$ cat config.mk
export PLATFORM = ihp-sg13g2
export DESIGN_NAME = io_pwm_led_flat
export DESIGN_NICKNAME = d
export VERILOG_FILES = /design/src/rtl/io_pwm_led_pkg.sv /design/src/rtl/io_pwm_led_if.sv /design/src/rtl/io_pwm_chan.sv /design/src/rtl/io_pwm_led.sv /design/src/flat_wrapper.sv
export SDC_FILE = /design/constraint.sdc
export NUM_CORES = 1
export LEC_CHECK = 0
export ABC_AREA = 1
export BUFFER_PORTS_ARGS = -buffer_cell sg13g2_buf_2
export CELL_PAD_IN_SITES_DETAIL_PLACEMENT = 2
export CELL_PAD_IN_SITES_GLOBAL_PLACEMENT = 2
export CORE_MARGIN = 20
export CORE_UTILIZATION = 36
export DETAILED_ROUTE_END_ITERATION = 12
export PLACE_DENSITY = 0.82
export SETUP_SLACK_MARGIN = 0.1
export SYNTH_ARGS = -nofsm -noshare
export SYNTH_HDL_FRONTEND = slang
export SYNTH_HIERARCHICAL = 1
export SYNTH_SLANG_ARGS = --single-unit
$ cat constraint.sdc
create_clock -name clk -period 2.7 [get_ports clk]
set_input_delay 0.81 -clock clk [delete_from_list [all_inputs] [get_ports clk]]
set_output_delay 0.81 -clock clk [all_outputs]
set_load 0.03 [all_outputs]
$ cat src/rtl/io_pwm_led_pkg.sv
// io_pwm_pkg: register map offsets, CTRL/STATUS bit positions and the PERIOD
// reset value shared by the PWM LED peripheral and its channel slices.
package io_pwm_pkg;

  localparam int unsigned CTRL_OFS     = 0;
  localparam int unsigned PRESCALE_OFS = 1;
  localparam int unsigned PERIOD_OFS   = 2;
  localparam int unsigned STATUS_OFS   = 3;
  localparam int unsigned DUTY_OFS     = 4;

  localparam int unsigned CTRL_EN_BIT  = 0;
  localparam int unsigned CTRL_INV_BIT = 1;
  localparam int unsigned CTRL_IRQ_BIT = 2;

  localparam int unsigned STAT_WRAP_BIT    = 0;
  localparam int unsigned STAT_SETTLED_BIT = 1;

  // PERIOD resets to all ones of the counter width, i.e. the longest period.
  function automatic logic [15:0] period_rst_val(input int unsigned cw);
    logic [15:0] v;
    v = '0;
    for (int i = 0; i < 16; i++) begin
      if (i < cw) v[i] = 1'b1;
    end
    return v;
  endfunction

endpackage

$ cat src/rtl/io_pwm_led_if.sv
// CPU DMA IO bus as seen by one peripheral on the read-data daisy chain.
// The master side also drives the upstream chained read data.
interface io_pwm_led_if;

  logic        dma_io_we;
  logic [13:0] dma_io_wadr;
  logic [15:0] dma_io_wdata;
  logic [13:0] dma_io_radr;
  logic [15:0] dma_io_rdata_in;
  logic [15:0] dma_io_rdata;

  modport master (
    output dma_io_we, dma_io_wadr, dma_io_wdata, dma_io_radr, dma_io_rdata_in,
    input  dma_io_rdata
  );

  modport slave (
    input  dma_io_we, dma_io_wadr, dma_io_wdata, dma_io_radr, dma_io_rdata_in,
    output dma_io_rdata
  );

endinterface

$ cat src/rtl/io_pwm_chan.sv
// io_pwm_chan: one PWM channel slice. Holds the duty shadow, which only
// changes at period wraps (or on enable) so the output never glitches, and
// produces the registered, optionally inverted compare output.
// Optional macro IO_PWM_FADE_EN: the shadow steps by one toward the
// programmed duty on each wrap instead of jumping, and settled_o reports
// shadow == duty. Without it settled_o is tied low.
module io_pwm_chan #(
  parameter int CW = 8
) (
  input  logic          clk,
  input  logic          rst,
  input  logic          en_i,
  input  logic          en_load_i,
  input  logic          wrap_i,
  input  logic          inv_i,
  input  logic [CW-1:0] duty_i,
  input  logic [CW-1:0] cnt_i,
  output logic          pwm_o,
  output logic          settled_o
);

`ifdef IO_PWM_FADE_EN
  localparam logic [CW-1:0] ONE = CW'(1);
`endif

  logic [CW-1:0] duty_sh_q, duty_sh_d;
  logic          pwm_q;

  // Next duty shadow: direct load on enable, cleared while disabled, updated at wrap.
  always_comb begin
    duty_sh_d = duty_sh_q;
    if (en_load_i) begin
      duty_sh_d = duty_i;
    end else if (!en_i) begin
      duty_sh_d = '0;
    end else if (wrap_i) begin
`ifdef IO_PWM_FADE_EN
      if (duty_sh_q < duty_i) begin
        duty_sh_d = duty_sh_q + ONE;
      end else if (duty_sh_q > duty_i) begin
        duty_sh_d = duty_sh_q - ONE;
      end
`else
      duty_sh_d = duty_i;
`endif
    end
  end

  // Shadow register and registered compare output.
  always_ff @(posedge clk) begin
    if (rst) begin
      duty_sh_q <= '0;
      pwm_q     <= 1'b0;
    end else begin
      duty_sh_q <= duty_sh_d;
      pwm_q     <= (cnt_i < duty_sh_q) ^ inv_i;
    end
  end

  assign pwm_o = pwm_q;

`ifdef IO_PWM_FADE_EN
  assign settled_o = (duty_sh_q == duty_i);
`else
  assign settled_o = 1'b0;
`endif

endmodule

$ cat src/rtl/io_pwm_led.sv
// io_pwm_led: NCH-channel PWM LED/GPIO peripheral on the CPU DMA IO bus.
// Owns register decode, the shared prescaler and period counter, and the
// sticky wrap status. Reads are combinational and chain through
// dma_io_rdata_in when the read address misses this block.
// Optional macro IO_PWM_FADE_EN (see io_pwm_chan): duty fades one step per
// wrap and STATUS bit1 reports all channels settled.
module io_pwm_led
  import io_pwm_pkg::*;
#(
  parameter int          NCH      = 3,
  parameter int          CW       = 8,
  parameter logic [13:0] BASE_ADR = 14'h3000
) (
  input  logic           clk,
  input  logic           rst,
  io_pwm_led_if.slave    bus,
  output logic [NCH-1:0] pwm_out,
  output logic           wrap_irq
);

  localparam logic [13:0]   NMAP      = 14'(DUTY_OFS + NCH);
  localparam logic [CW-1:0] CNT_MAX   = '1;
  localparam logic [CW-1:0] ONE       = CW'(1);
  localparam logic [CW-1:0] PERIOD_RV = CW'(period_rst_val(CW));

  logic [2:0]    ctrl_q;
  logic [CW-1:0] prescale_q;
  logic [CW-1:0] period_q;
  logic          wrap_q, wrap_d;
  logic [CW-1:0] duty_q [NCH];
  logic [CW-1:0] pre_q, pre_d;
  logic [CW-1:0] cnt_q, cnt_d;

  logic [13:0]   wofs, rofs;
  logic          whit, rhit;
  logic          we_ctrl, we_pre, we_per, we_stat;
  logic [NCH-1:0] we_duty;
  logic          en, en_load, tick, wrap_pulse;
  logic [NCH-1:0] settled;
  logic [15:0]   rval;

  assign wofs = bus.dma_io_wadr - BASE_ADR;
  assign rofs = bus.dma_io_radr - BASE_ADR;
  assign whit = bus.dma_io_we && (wofs < NMAP);
  assign rhit = (rofs < NMAP);

  assign we_ctrl = whit && (wofs == 14'(CTRL_OFS));
  assign we_pre  = whit && (wofs == 14'(PRESCALE_OFS));
  assign we_per  = whit && (wofs == 14'(PERIOD_OFS));
  assign we_stat = whit && (wofs == 14'(STATUS_OFS));

  // Per-channel duty write strobes.
  always_comb begin
    for (int i = 0; i < NCH; i++) begin
      we_duty[i] = whit && (wofs == 14'(DUTY_OFS + i));
    end
  end

  assign en      = ctrl_q[CTRL_EN_BIT];
  assign en_load = we_ctrl && bus.dma_io_wdata[CTRL_EN_BIT] && !en;
  assign tick    = en && (pre_q == prescale_q);
  // The all-ones term covers PERIOD being lowered below the running count.
  assign wrap_pulse = tick && ((cnt_q == period_q) || (cnt_q == CNT_MAX));

  // Prescaler and period counter next state; both held at zero while disabled.
  always_comb begin
    pre_d = pre_q;
    cnt_d = cnt_q;
    if (!en) begin
      pre_d = '0;
      cnt_d = '0;
    end else if (tick) begin
      pre_d = '0;
      cnt_d = (cnt_q == period_q) ? '0 : cnt_q + ONE;
    end else begin
      pre_d = pre_q + ONE;
    end
  end

  // Sticky wrap: a wrap in the same cycle as a STATUS write keeps it set.
  always_comb begin
    wrap_d = wrap_q;
    if (wrap_pulse) begin
      wrap_d = 1'b1;
    end else if (we_stat) begin
      wrap_d = 1'b0;
    end
  end

  // Configuration registers, counters and status.
  always_ff @(posedge clk) begin
    if (rst) begin
      ctrl_q     <= '0;
      prescale_q <= '0;
      period_q   <= PERIOD_RV;
      wrap_q     <= 1'b0;
      pre_q      <= '0;
      cnt_q      <= '0;
      for (int i = 0; i < NCH; i++) duty_q[i] <= '0;
    end else begin
      if (we_ctrl) ctrl_q     <= bus.dma_io_wdata[2:0];
      if (we_pre)  prescale_q <= bus.dma_io_wdata[CW-1:0];
      if (we_per)  period_q   <= bus.dma_io_wdata[CW-1:0];
      for (int i = 0; i < NCH; i++) begin
        if (we_duty[i]) duty_q[i] <= bus.dma_io_wdata[CW-1:0];
      end
      wrap_q <= wrap_d;
      pre_q  <= pre_d;
      cnt_q  <= cnt_d;
    end
  end

  for (genvar g = 0; g < NCH; g++) begin : g_chan
    io_pwm_chan #(.CW(CW)) u_chan (
      .clk       (clk),
      .rst       (rst),
      .en_i      (en),
      .en_load_i (en_load),
      .wrap_i    (wrap_pulse),
      .inv_i     (ctrl_q[CTRL_INV_BIT]),
      .duty_i    (duty_q[g]),
      .cnt_i     (cnt_q),
      .pwm_o     (pwm_out[g]),
      .settled_o (settled[g])
    );
  end

  // Read mux: zero-extended register on hit, otherwise pass the chain through.
  always_comb begin
    rval = '0;
    if (rofs == 14'(CTRL_OFS)) begin
      rval[2:0] = ctrl_q;
    end else if (rofs == 14'(PRESCALE_OFS)) begin
      rval[CW-1:0] = prescale_q;
    end else if (rofs == 14'(PERIOD_OFS)) begin
      rval[CW-1:0] = period_q;
    end else if (rofs == 14'(STATUS_OFS)) begin
      rval[STAT_WRAP_BIT]    = wrap_q;
      rval[STAT_SETTLED_BIT] = &settled;
    end
    for (int i = 0; i < NCH; i++) begin
      if (rofs == 14'(DUTY_OFS + i)) rval[CW-1:0] = duty_q[i];
    end
  end

  assign bus.dma_io_rdata = rhit ? rval : bus.dma_io_rdata_in;
  assign wrap_irq = wrap_q && ctrl_q[CTRL_IRQ_BIT];

endmodule
$ cat src/flat_wrapper.sv
// flat-port wrapper written by rule: the top's interface ports become plain ports
module io_pwm_led_flat import io_pwm_pkg::*;
#(
  parameter int          NCH      = 3,
  parameter int          CW       = 8,
  parameter logic [13:0] BASE_ADR = 14'h3000
)
  (clk, rst, pwm_out, wrap_irq, bus_dma_io_we, bus_dma_io_wadr, bus_dma_io_wdata, bus_dma_io_radr, bus_dma_io_rdata_in, bus_dma_io_rdata);
  io_pwm_led_if bus_i ();
  input  logic clk;
  input  logic rst;
  output logic [NCH-1:0] pwm_out;
  output logic wrap_irq;
  input wire logic [$bits(bus_i.dma_io_we)-1:0] bus_dma_io_we;
  input wire logic [$bits(bus_i.dma_io_wadr)-1:0] bus_dma_io_wadr;
  input wire logic [$bits(bus_i.dma_io_wdata)-1:0] bus_dma_io_wdata;
  input wire logic [$bits(bus_i.dma_io_radr)-1:0] bus_dma_io_radr;
  input wire logic [$bits(bus_i.dma_io_rdata_in)-1:0] bus_dma_io_rdata_in;
  output wire logic [$bits(bus_i.dma_io_rdata)-1:0] bus_dma_io_rdata;
  assign bus_i.dma_io_we = bus_dma_io_we;
  assign bus_i.dma_io_wadr = bus_dma_io_wadr;
  assign bus_i.dma_io_wdata = bus_dma_io_wdata;
  assign bus_i.dma_io_radr = bus_dma_io_radr;
  assign bus_i.dma_io_rdata_in = bus_dma_io_rdata_in;
  assign bus_dma_io_rdata = bus_i.dma_io_rdata;
  io_pwm_led #(.NCH(NCH), .CW(CW), .BASE_ADR(BASE_ADR)) u_core (.clk(clk), .rst(rst), .bus(bus_i), .pwm_out(pwm_out), .wrap_irq(wrap_irq));
endmodule
==> results.md, run 1 <==
* Outcome: finished, violations left
* Failing checks: fanout limit
* Die height at approximately 200 um
* Rows at 43
* CP required at between 1.5 and 2 ns
* PortBufs at 74
* Routed Antenna Nets at 0
* RSZ-0062 raised after global routing: true
* Clock slew at reported path FFs at approximately 0.030 ns
* Initial antenna violation count at 0
* Clk buf depth at 2
* Post-Syn Area at between 9000 and 10000 um2
* CP max FO at 7
* Clock sinks at 87
* Drt pass-1 iters at 4
* Max stage delay on crit path at 0.15 ns
* Wire per inst at 29.3 um
* LEAKAGE at 928 nW
* Filler cells at 1808
* Post-detail-place hpwl at around 22000 um
* Area after DPL at about 11000 um2
* Post-Route WL at 28000 um
* Placed instance count at ~900
* Tap cell count at 0
* TritonCTS buffer count at 17
* Slew Limit Fails at 0
* Minimum clock period at 2.65 ns
* CTS root buf: buf_8
* Library cells used by synthesis at 27
* Crit-path slowest cell: nor3_2
* Via count at 5247
* Pre-CTS WS at -0.0235 ns
* Vias/cell at 5.49
* FF+latch count, synth at 87
* Vias in the first global route at 5774
* Logic pwr share at ~4.5%
* Die ar. at 42300 um2
* Metal4 wire len at 1010 um
* Critical Path AT at around 1.8 ns
* Worst slew pin tran at about 0.38 ns
* Crit path capture type: output port
* Sw frac at 16.3%
* Worst Clk Skew at 0.00582 ns
* Chip width at 206 um
* Crit start category: primary input
* Crit-path cells: buf_16, nor2_2, nand3_1, buf_4, nor3_2, nand2_2, buf_8, o21ai_1, nor2_2, nand2_2, buf_8
* Largest net degree at the start of global routing at 17
* Tcrit/Tclk final at 98.0%
* Power per cell area at between 200 and 300 nW/um2
* MaxCap Viol Count at 0
* CTS tree: built
* Fin cells at 955
* Sequential share of power at between 50% and 60%
* CP top delay family: simple AND/OR/NAND/NOR gates
* Fmax at approximately 0.38 GHz
* Layout Cell Area excl Fill at 12800 um2
* Slew HR at 85.0%
* Clock power frac at a little over two fifths
* Bufs and invs on worst path at 4
* # DRC at 0
* Initial DRC Count at 249
* Post-CTS Hold Buffers at 0
* Area grow syn2layout at 29.3%
* Grt total ovfl at 0
* First-pass GRT wire length at 42500 um
* Initial Util at 36.8%
* Fraction of layout cells with a size suffix above 1 at 24.8%
* Avg Inst Size Synth at 13.3 um2
* Min-delay worst type: reg -> reg
* Worst setup margin at 0.0550 ns
* Hold_ws at 0.321 ns
* H-tree depth at 4
* Layout Nets at 1011
* Tot GR Track Use at 9.07%
* # diodes at 0
* Synth warnings at 8
* IO Count at a little over 80
* Pint at 2.69 mW
* Pins over their fanout limit at 1
* Switching pwr at 0.522 mW
* Critical setup path kind: in -> out
* Core Region at 26800 um2
* Reg2reg setup slack at 0.83 ns
* Final-report hold violation count at 0
* Metal2 Wirelength at 14900 um
* Worst vdd ir at 0.0119 V
* Design Power at 3.21 mW
* Worst-Skew Late Latency at about 0.30 ns
* GP Congestion at 0.542
* WL Metal3 at 12000 um
* Final Setup Violations at 0
* Sequential area share after synthesis at 43.1%
* Syn Inst Count at 741
[logic make-up after synthesis]
| kind of cell | Yosys count | synth area share [%] |
|---|---|---|
| other cells | 7 | 0.514 |
| xor+xnor | 20 | 2.94 |
| buf+inv | 85 | 5.38 |
| flops | 87 | 43.1 |
| compound gates | 65 | 6.43 |
| simple gates | 477 | 41.6 |
[synth_stat cells]
| library cell | n | area, um2 |
|---|---|---|
| tiehi | 4 | 29.0 |
| nand2_1 | 162 | 1180 |
| inv_4 | 3 | 32.7 |
| a21oi_2 | 6 | 87.1 |
| nor2b_1 | 51 | 463 |
| buf_2 | 5 | 45.4 |
| nand3b_1 | 1 | 12.7 |
| o21ai_1 | 11 | 99.8 |
| nand3_1 | 54 | 490 |
| nor2b_2 | 14 | 178 |
| tielo | 3 | 21.8 |
| xor2_1 | 5 | 72.6 |
| inv_2 | 6 | 43.5 |
| nor2_1 | 68 | 494 |
| nand4_1 | 1 | 10.9 |
| xnor2_1 | 15 | 218 |
| buf_1 | 13 | 94.3 |
| nor3_2 | 7 | 114 |
| nor2_2 | 10 | 109 |
| nor3_1 | 46 | 417 |
| a22oi_1 | 7 | 75.9 |
| dfrbpq_1 | 87 | 4260 |
| a21oi_1 | 41 | 372 |
| nand2_2 | 39 | 425 |
| inv_1 | 58 | 316 |
| nand2b_1 | 23 | 209 |
| and3_1 | 1 | 12.7 |
[final timing paths]
kind | start | end | depth (start not counted)
worst max register to register | u_core/prescale_q[1] | u_core/g_chan[1].u_chan/duty_sh_q[7] | 12
worst max-delay path | bus_dma_io_radr[11] | bus_dma_io_rdata[1] | 11
worst min register to register | u_core/prescale_q[4] | u_core/prescale_q[4] | 2
worst min-delay path | u_core/prescale_q[4] | u_core/prescale_q[4] | 2
[routing by layer]
metal | global-route usage (%) | part of all wire, %
Metal2 | 23.3 | 53
Metal3 | 14.1 | 43
Metal4 | 0 | 3.6
Metal5 | 0 | 0
[area by class of cell]
class,instances,area (um2),area share (%)
Clock buffer,17,749,5.87
Multi-Input combinational cell,562,5220,40.8
Timing Repair Buffer,123,1450,11.3
Clock inverter,9,49.0,0.383
Tie cell,90,653,5.11
Sequential cell,87,4260,33.4
Inverter,67,396,3.10
[state kept, by name, indices dropped and copies added, names as in the netlist]
signal                          count
u_core/cnt_q                        8
u_core/duty_q                      24
u_core/ctrl_q                       3
u_core/g_chan.u_chan/duty_sh_q     24
u_core/period_q                     8
u_core/wrap_q                       1
u_core/pre_q                        8
u_core/prescale_q                   8
u_core/g_chan.u_chan/pwm_o          3
[placed cells by master, fill, tap and decap left out, types with 3 or more instances in the layout]
cell,Yosys,layout
a21oi_2,6,6
buf_4,0,4
nor2b_1,51,39
inv_1,58,65
a22oi_1,7,7
nand2_2,39,52
tiehi,4,87
nor2b_2,14,26
inv_4,3,3
tielo,3,3
nand2b_1,23,23
o21ai_1,11,11
nand2_1,162,149
xnor2_1,15,15
nand3_1,54,54
nor3_2,7,15
buf_8,0,19
buf_16,0,19
buf_2,5,66
nor2_1,68,59
xor2_1,5,5
dfrbpq_1,87,87
nor2_2,10,19
buf_1,13,32
nor3_1,46,38
inv_2,6,8
a21oi_1,41,41
[through the flow]
step                      setup TNS, ns  utilization (%)
after floorplan                       0                -
after global placement                0             42.3
after detailed placement        -0.0499             42.3
after CTS                             0             46.8
after global routing            -0.0679             47.6
final                                 0             47.6
[tightest hold or removal path, delay by kind of cell (launching register included)]
kind	cells	cell delay, ns
AO/OA/AOI/OAI	1	0.06
flip-flops	1	0.18
AND/OR/NAND/NOR	1	0.04
[repair_timing]
| action | in CTS | in global routing |
|---|---|---|
| pin swaps | 15 | 14 |
| gates cloned | 0 | 0 |
| endpoints found under the hold margin | 0 | 0 |
| setup endpoints to repair | 8 | 16 |
| resized for setup | 52 | 30 |
| setup buffers | 10 | 1 |
[power groups by stage]
stage | Clock, mW | Combinational (mW) | Sequential (mW)
CTS | 1.36 | 0.132 | 1.73
floorplan | 0 | 0.0612 | 1.74
finish | 1.34 | 0.144 | 1.73
global route | 1.43 | 0.157 | 1.72
detailed placement | 0 | 0.116 | 1.74
global placement | 0 | 0.113 | 1.74
No activity file was read; power rests on OpenSTA's default activity.
==> inputs of run 2 (changes only) <==
Settings changed: CORE_UTILIZATION 36 to 37, PLACE_DENSITY 0.82 to 0.84, SKIP_LAST_GASP set to 1, SYNTH_HIERARCHICAL 1 to not set.
==> run 2 against run 1 <==
  * The run ends with fanout limit, setup timing unresolved
  * Final cell count decreased by 2.8%
  * Via count shrank 0.17%
  * Wire length fell by 3.5%
  * Critical endpoint is now bus_dma_io_rdata[0]
  * Highest routed layer is now Metal5
  * Flip-flop and latch count unchanged
  * Power down 1.1%
==> results.md, run 2 <==
* Final-report hold violation count at 0
* Routed Antenna Nets at 0
* CTS root buf: buf_8
* Cells on Worst Hold Path at 2
* Failing checks: fanout limit, setup timing
* Wire per inst at 29.1 um
* Tcrit/Tclk final at 101%
* H-tree depth at 4
* LEAKAGE at just under 900 nW
* Crit-path slowest cell: buf_2
* Largest net degree at the start of global routing at 17
* Via count at between 5000 and 6000
* Clock slew at reported path FFs at 0.03 ns
* Max stage delay on crit path at 0.15 ns
* Clock sinks at 87
* MaxCap Viol Count at 0
* Biggest regs: u_core.duty_q: 24 flops, u_core.g_chan.u_chan.duty_sh_q: 24 flops
* Tot GR Track Use at 8.69%
* Fraction of layout cells with a size suffix above 1 at 22.3%
* Bufs and invs on worst path at 4
* Minimum clock period at 2.73 ns
* Slew Limit Fails at 0
* Min-delay worst type: reg -> reg
* Worst Hold Endpoint: u_core.duty_q[0][19]
* Critical Path AT at 1.92 ns
* Critical setup path kind: in -> out
* Pins over their fanout limit at 1
* Rows at 42
* Vias in the first global route at 5634
* Finished Core Util at roughly 47%
* Die height at 203 um
* Post-Syn Area at 9830 um2
* Vias/cell at 5.64
* Worst Clk Skew at 0.00416 ns
* Core Region at 25800 um2
* Min-delay src: u_core.duty_q[0][19]
* Slew HR at between 80% and 90%
* CP max FO at 4
* PortBufs at 74
* Initial Util at 38.1%
* FF+latch count, synth at 87
* Worst-Skew Late Latency at 0.30 ns
* Layout Nets at between 900 and 1000
* Most frequent cells in the layout: nand2_1, inv_1, dfrbpq_1, tiehi, buf_2
* Filler cells at approximately 1800
* Worst reg2reg path startpoint: u_core.cnt_q[0]
* CP top delay family: simple AND/OR/NAND/NOR gates
* Top-count cell post-synth: nand2_1
* Synth top area share at 43.4%
* Library cells used by synthesis at 31
* TritonCTS buffer count at 17
* Synth warnings at 1
* Most frequent cells after synthesis: nand2_1, dfrbpq_1, inv_1
* Clk buf depth at 2
* Top cells by area, synth: dfrbpq_1, nand2_1, nand3_1
* FF-to-FF path depth at 14
* Crit-path cells: buf_16, nor2_2, nand3_1, nor2b_2, buf_1, nand3_1, buf_2, a22oi_1, and2_1, nand3b_1, buf_2
* Post-Route WL at around 27000 um
* Final Setup Violations at 2
* First-pass GRT wire length at 40800 um
* Initial DRC Count at roughly 240
* Outcome: finished, violations left
* Dominant synthesized flop cell: dfrbpq_1
* Avg Inst Size Synth at around 14 um2
* Design Power at ~3.2 mW
* Worst vdd ir at 0.00956 V
* # diodes at 0
* Commonest non-fill, non-tap cell in the layout: nand2_1
* Drt pass-1 iters at 4
* Worst setup margin at -0.0260 ns
* Pre-CTS WS at -0.112 ns
* Syn Inst Count at between 700 and 800
* Post-detail-place hpwl at 21500 um
* Fmax at about 0.37 GHz
* Initial antenna violation count at 0
* Worst slew pin tran at 0.372 ns
* CP required at 1.89 ns
* Chip width at 203 um
* Worst R2R End: u_core.g_chan[1].u_chan.duty_sh_q[0]
* Power per cell area at roughly 260 nW/um2
* Die ar. at 41200 um2
* IO Count at 83
* # DRC at 0
* Grt total ovfl at 0
* Synth area leader: dfrbpq_1
* Tap cell count at 0
* Crit path capture type: output port
* Reg2reg setup slack at 0.84 ns
* Post-CTS Hold Buffers at 0
* GP Congestion at ~0.51
* RSZ-0062 raised after global routing: true
* CTS tree: built
* Sequential area share after synthesis at 43.4%
* Area grow syn2layout at 23.5%
* Crit start category: primary input
run 2: changes by cell type after synthesis, moves of 18 or more:
cell	change
inv_1	+26
o21ai_1	+18
nor3_1	-23
nand2b_1	-19
nand2_1	-37
nor2_2	+31
a22oi_1	+21
run 2: where the power goes:
part	switching [mW]	internal [mW]
Combinational	0.0795	0.0460
Clock	0.425	0.896
Sequential	0.00000170	1.73
Total	0.505	2.67
run 2: cells by family (layout without fill, tap and decap cells):
family / after synthesis / in the layout / share of synthesized area, %
xor+xnor: 12 / 12 / 1.77
other cells: 1 / 87 / 0.0738
flops: 87 / 87 / 43.4
compound gates: 92 / 92 / 9.40
simple gates: 405 / 405 / 36.1
buf+inv: 122 / 245 / 9.34
run 2: what timing repair did:
item,CTS,global route
setup buffers,5,7
pin swaps,10,10
resized for setup,20,17
endpoints found under the setup margin,8,16
run 2: final cells by class:
cell class	count	area, um2	area share (%)
Timing Repair Buffer	130	1220	10.1
Multi-Input combinational cell	509	4720	38.9
Sequential cell	87	4260	35.1
Clock buffer	17	749	6.17
Clock inverter	9	49.0	0.404
Tie cell	87	631	5.20
Inverter	89	504	4.16
run 2: per-stage QoR:
stage / cell area [um2] / cells / hold WS [ns] / TNS, ns
2_1_floorplan: 10500 / 805 / 0.269 / 0
3_3_place_gp: 11000 / 890 / 0.285 / -0.141
3_5_place_dp: 11000 / 890 / 0.300 / -0.587
4_1_cts: 12000 / 921 / 0.310 / -0.0248
5_1_grt: 12100 / 928 / 0.331 / -0.692
6_report: 12100 / 928 / 0.302 / -0.0269
run 2: how the worst max path moves through the flow:
stage	startpoint	slack, ns	endpoint	depth (start not counted)
after global routing	bus_dma_io_radr[8]	-0.12	bus_dma_io_rdata[0]	11
after global placement	bus_dma_io_radr[11]	-0.03	bus_dma_io_rdata[4]	12
after floorplan	bus_dma_io_radr[6]	0.24	bus_dma_io_rdata[0]	9
final	bus_dma_io_radr[8]	-0.03	bus_dma_io_rdata[0]	11
after detailed placement	bus_dma_io_radr[11]	-0.11	bus_dma_io_rdata[4]	12
after CTS	bus_dma_io_radr[11]	-0.008	bus_dma_io_rdata[0]	11
run 2: tightest hold or removal path, cell delays in order, from the launching register on:
cell,delay (ns)
dfrbpq_1,0.18
nand2_1,0.04
nand2_1,0.05
run 2: metal layers:
| metal | global-route usage [%] | vias to the layer above | part of all wire [%] | routed length, um |
|---|---|---|---|---|
| Metal1 | - | 2706 | - | - |
| Metal2 | 23.0 | 2437 | 57 | 15300 |
| Metal3 | 12.8 | 92 | 40 | 10900 |
| Metal4 | 0.0958 | 3 | 2.9 | 789 |
| Metal5 | 0 | - | 0.093 | 25 |
==> inputs of run 3 (changes only) <==
Settings changed: GPL_ROUTABILITY_DRIVEN set to 0, TNS_END_PERCENT set to 10.
==> run 3 against run 2 <==
  * Largest power group unchanged
  * Clock skew increased by 0.0010 ns
  * Sequential share of layout area up 0.38 points
  * The flow finishes with violations (fanout limit)
  * Final cell count is 0.75% lower
  * First-iteration DRC count decreased by 8.7%
  * Global-route usage shrank 0.077 points
==> results.md, run 3 (synthesis gave the netlist of run 2 again) <==
* Outcome: finished, violations left
* Failing checks: fanout limit
* Worst vdd ir at 0.00895 V
* CP max FO at 7
* Post-Route WL at 26200 um
* Rows at 42
* Design Power at 3.17 mW
* Initial Util at 38.1%
* Initial antenna violation count at 0
* Area grow syn2layout at 22.2%
* Clock sinks at 87
* Biggest regs: u_core.duty_q: 24 flops, u_core.g_chan.u_chan.duty_sh_q: 24 flops
* Final-report hold violation count at 0
* Worst reg2reg path startpoint: u_core.cnt_q[0]
* Chip width at 203 um
* Tot GR Track Use at under 10%
* Via count at slightly above 5000
* Routed Antenna Nets at 0
* Min-delay src: u_core.duty_q[0][19]
* Crit-path cells: buf_2, nor2_1, nand2_2, nor2_2, nand2_1, buf_1, nor2_2, buf_1, nand2_1, nand4_1, buf_2
* Cells on Worst Hold Path at 2
* Worst Clk Skew at 0.00519 ns
* CTS root buf: buf_8
* Min-delay worst type: reg -> reg
* Area after DPL at between 10000 and 15000 um2
* Tcrit/Tclk final at 99.3%
* Accumulated negative setup slack at 0 ns
* IO Count at 83
* Tap cell count at 0
* Crit-path slowest cell: nor2_2
* Pins over their fanout limit at 1
* Clock slew at reported path FFs at roughly 0.03 ns
* Minimum clock period at 2.68 ns
* H-tree depth at 4
* Critical setup path kind: in -> out
* Crit start category: primary input
* Pint at between 2 and 3 mW
* MaxCap Viol Count at 0
* Reg2reg setup slack at 0.84 ns
* # diodes at 0
* Post-detail-place hpwl at 21500 um
* Worst slew pin tran at 0.372 ns
* # DRC at 0
* Logic pwr share at 3.9%
* Sw frac at between 15 and 20%
* Fmax at 0.373 GHz
* Worst R2R End: u_core.g_chan[1].u_chan.duty_sh_q[0]
* Crit path capture type: output port
* LEAKAGE at 892 nW
* Vias/cell at 5.55
* Largest net degree at the start of global routing at 17
* Wire per inst at between 20 and 30 um
* Final Setup Violations at 0
* Slew HR at 85.1%
* RSZ-0062 raised after global routing: true
* TritonCTS buffer count at 17
* Vias in the first global route at 5600
* Fraction of layout cells with a size suffix above 1 at between 20 and 25%
* CTS tree: built
* Worst Hold Endpoint: u_core.duty_q[0][19]
* CP required at 1.89 ns
* Initial DRC Count at 221
* Clk buf depth at 2
* Commonest non-fill, non-tap cell in the layout: nand2_1
* Max stage delay on crit path at 0.15 ns
* First-pass GRT wire length at 40400 um
* Die ar. at approximately 41000 um2
* Clock power frac at 41.7%
* Slew Limit Fails at 0
* Layout Nets at 977
* PortBufs at 74
* FF-to-FF path depth at 14
* Sequential share of power at a little over half
* Drt pass-1 iters at 4
* Worst-Skew Late Latency at 0.30 ns
* Most frequent cells in the layout: nand2_1, inv_1, dfrbpq_1, tiehi, buf_2
* Die height at 203 um
* Core Region at between 20000 and 30000 um2
* Switching pwr at 0.504 mW
* Layout Cell Area excl Fill at 12000 um2
* Grt total ovfl at 0
* Power per cell area at approximately 260 nW/um2
* Critical Path AT at approximately 1.9 ns
[run 3: per-layer routing]
layer   vias to the layer above  wire, um  GRT usage (%)
Metal3                       53     10700           12.8
Metal4                        0       475         0.0958
Metal1                     2694         -              -
Metal5                        -         0              0
Metal2                     2362     15000           22.7
[run 3: layout make-up]
class                           count  area [um2]
Fill cell                        1784       13800
Multi-Input combinational cell    509        4680
Sequential cell                    87        4260
Timing Repair Buffer              123        1140
Clock buffer                       17         749
Tie cell                           87         631
Inverter                           89         499
Clock inverter                      9        49.0
[run 3: critical path: cells and delay by family]
family | cells | cell delay, ns
buf+inv | 4 | 0.44
simple gates | 7 | 0.63
[run 3: power groups by stage]
stage / clock (mW) / combinational, mW / sequential [mW]
6_report: 1.32 / 0.124 / 1.73
2_1_floorplan: 0 / 0.0597 / 1.74
5_1_grt: 1.39 / 0.135 / 1.73
4_1_cts: 1.34 / 0.116 / 1.73
3_3_place_gp: 0 / 0.111 / 1.74
3_5_place_dp: 0 / 0.115 / 1.74
[run 3: stage by stage]
| step | hold slack, ns | instances | util (%) | setup WS, ns |
|---|---|---|---|---|
| after floorplan | 0.269 | 805 | - | 0.238 |
| after global placement | 0.285 | 890 | 42.8 | -0.0342 |
| after detailed placement | 0.300 | 890 | 42.8 | -0.112 |
| after CTS | 0.310 | 919 | 46.1 | -0.0136 |
| after global routing | 0.331 | 921 | 46.5 | -0.0935 |
| final | 0.302 | 921 | 46.5 | 0.0186 |
[run 3: how the worst max path moves through the flow]
stage | from | to
global placement | bus_dma_io_radr[11] | bus_dma_io_rdata[4]
CTS | bus_dma_io_radr[11] | bus_dma_io_rdata[0]
floorplan | bus_dma_io_radr[6] | bus_dma_io_rdata[0]
detailed placement | bus_dma_io_radr[11] | bus_dma_io_rdata[4]
global route | bus_dma_io_radr[8] | bus_dma_io_rdata[4]
finish | bus_dma_io_radr[6] | bus_dma_io_rdata[1]
[run 3: timing repair]
item | in CTS | in global routing
gates resized for setup | 10 | 7
endpoints found under the setup margin | 8 | 16
endpoints found under the hold margin | 0 | 0
pin swaps | 4 | 3
setup buffers | 3 | 2
hold buffers | 0 | 0
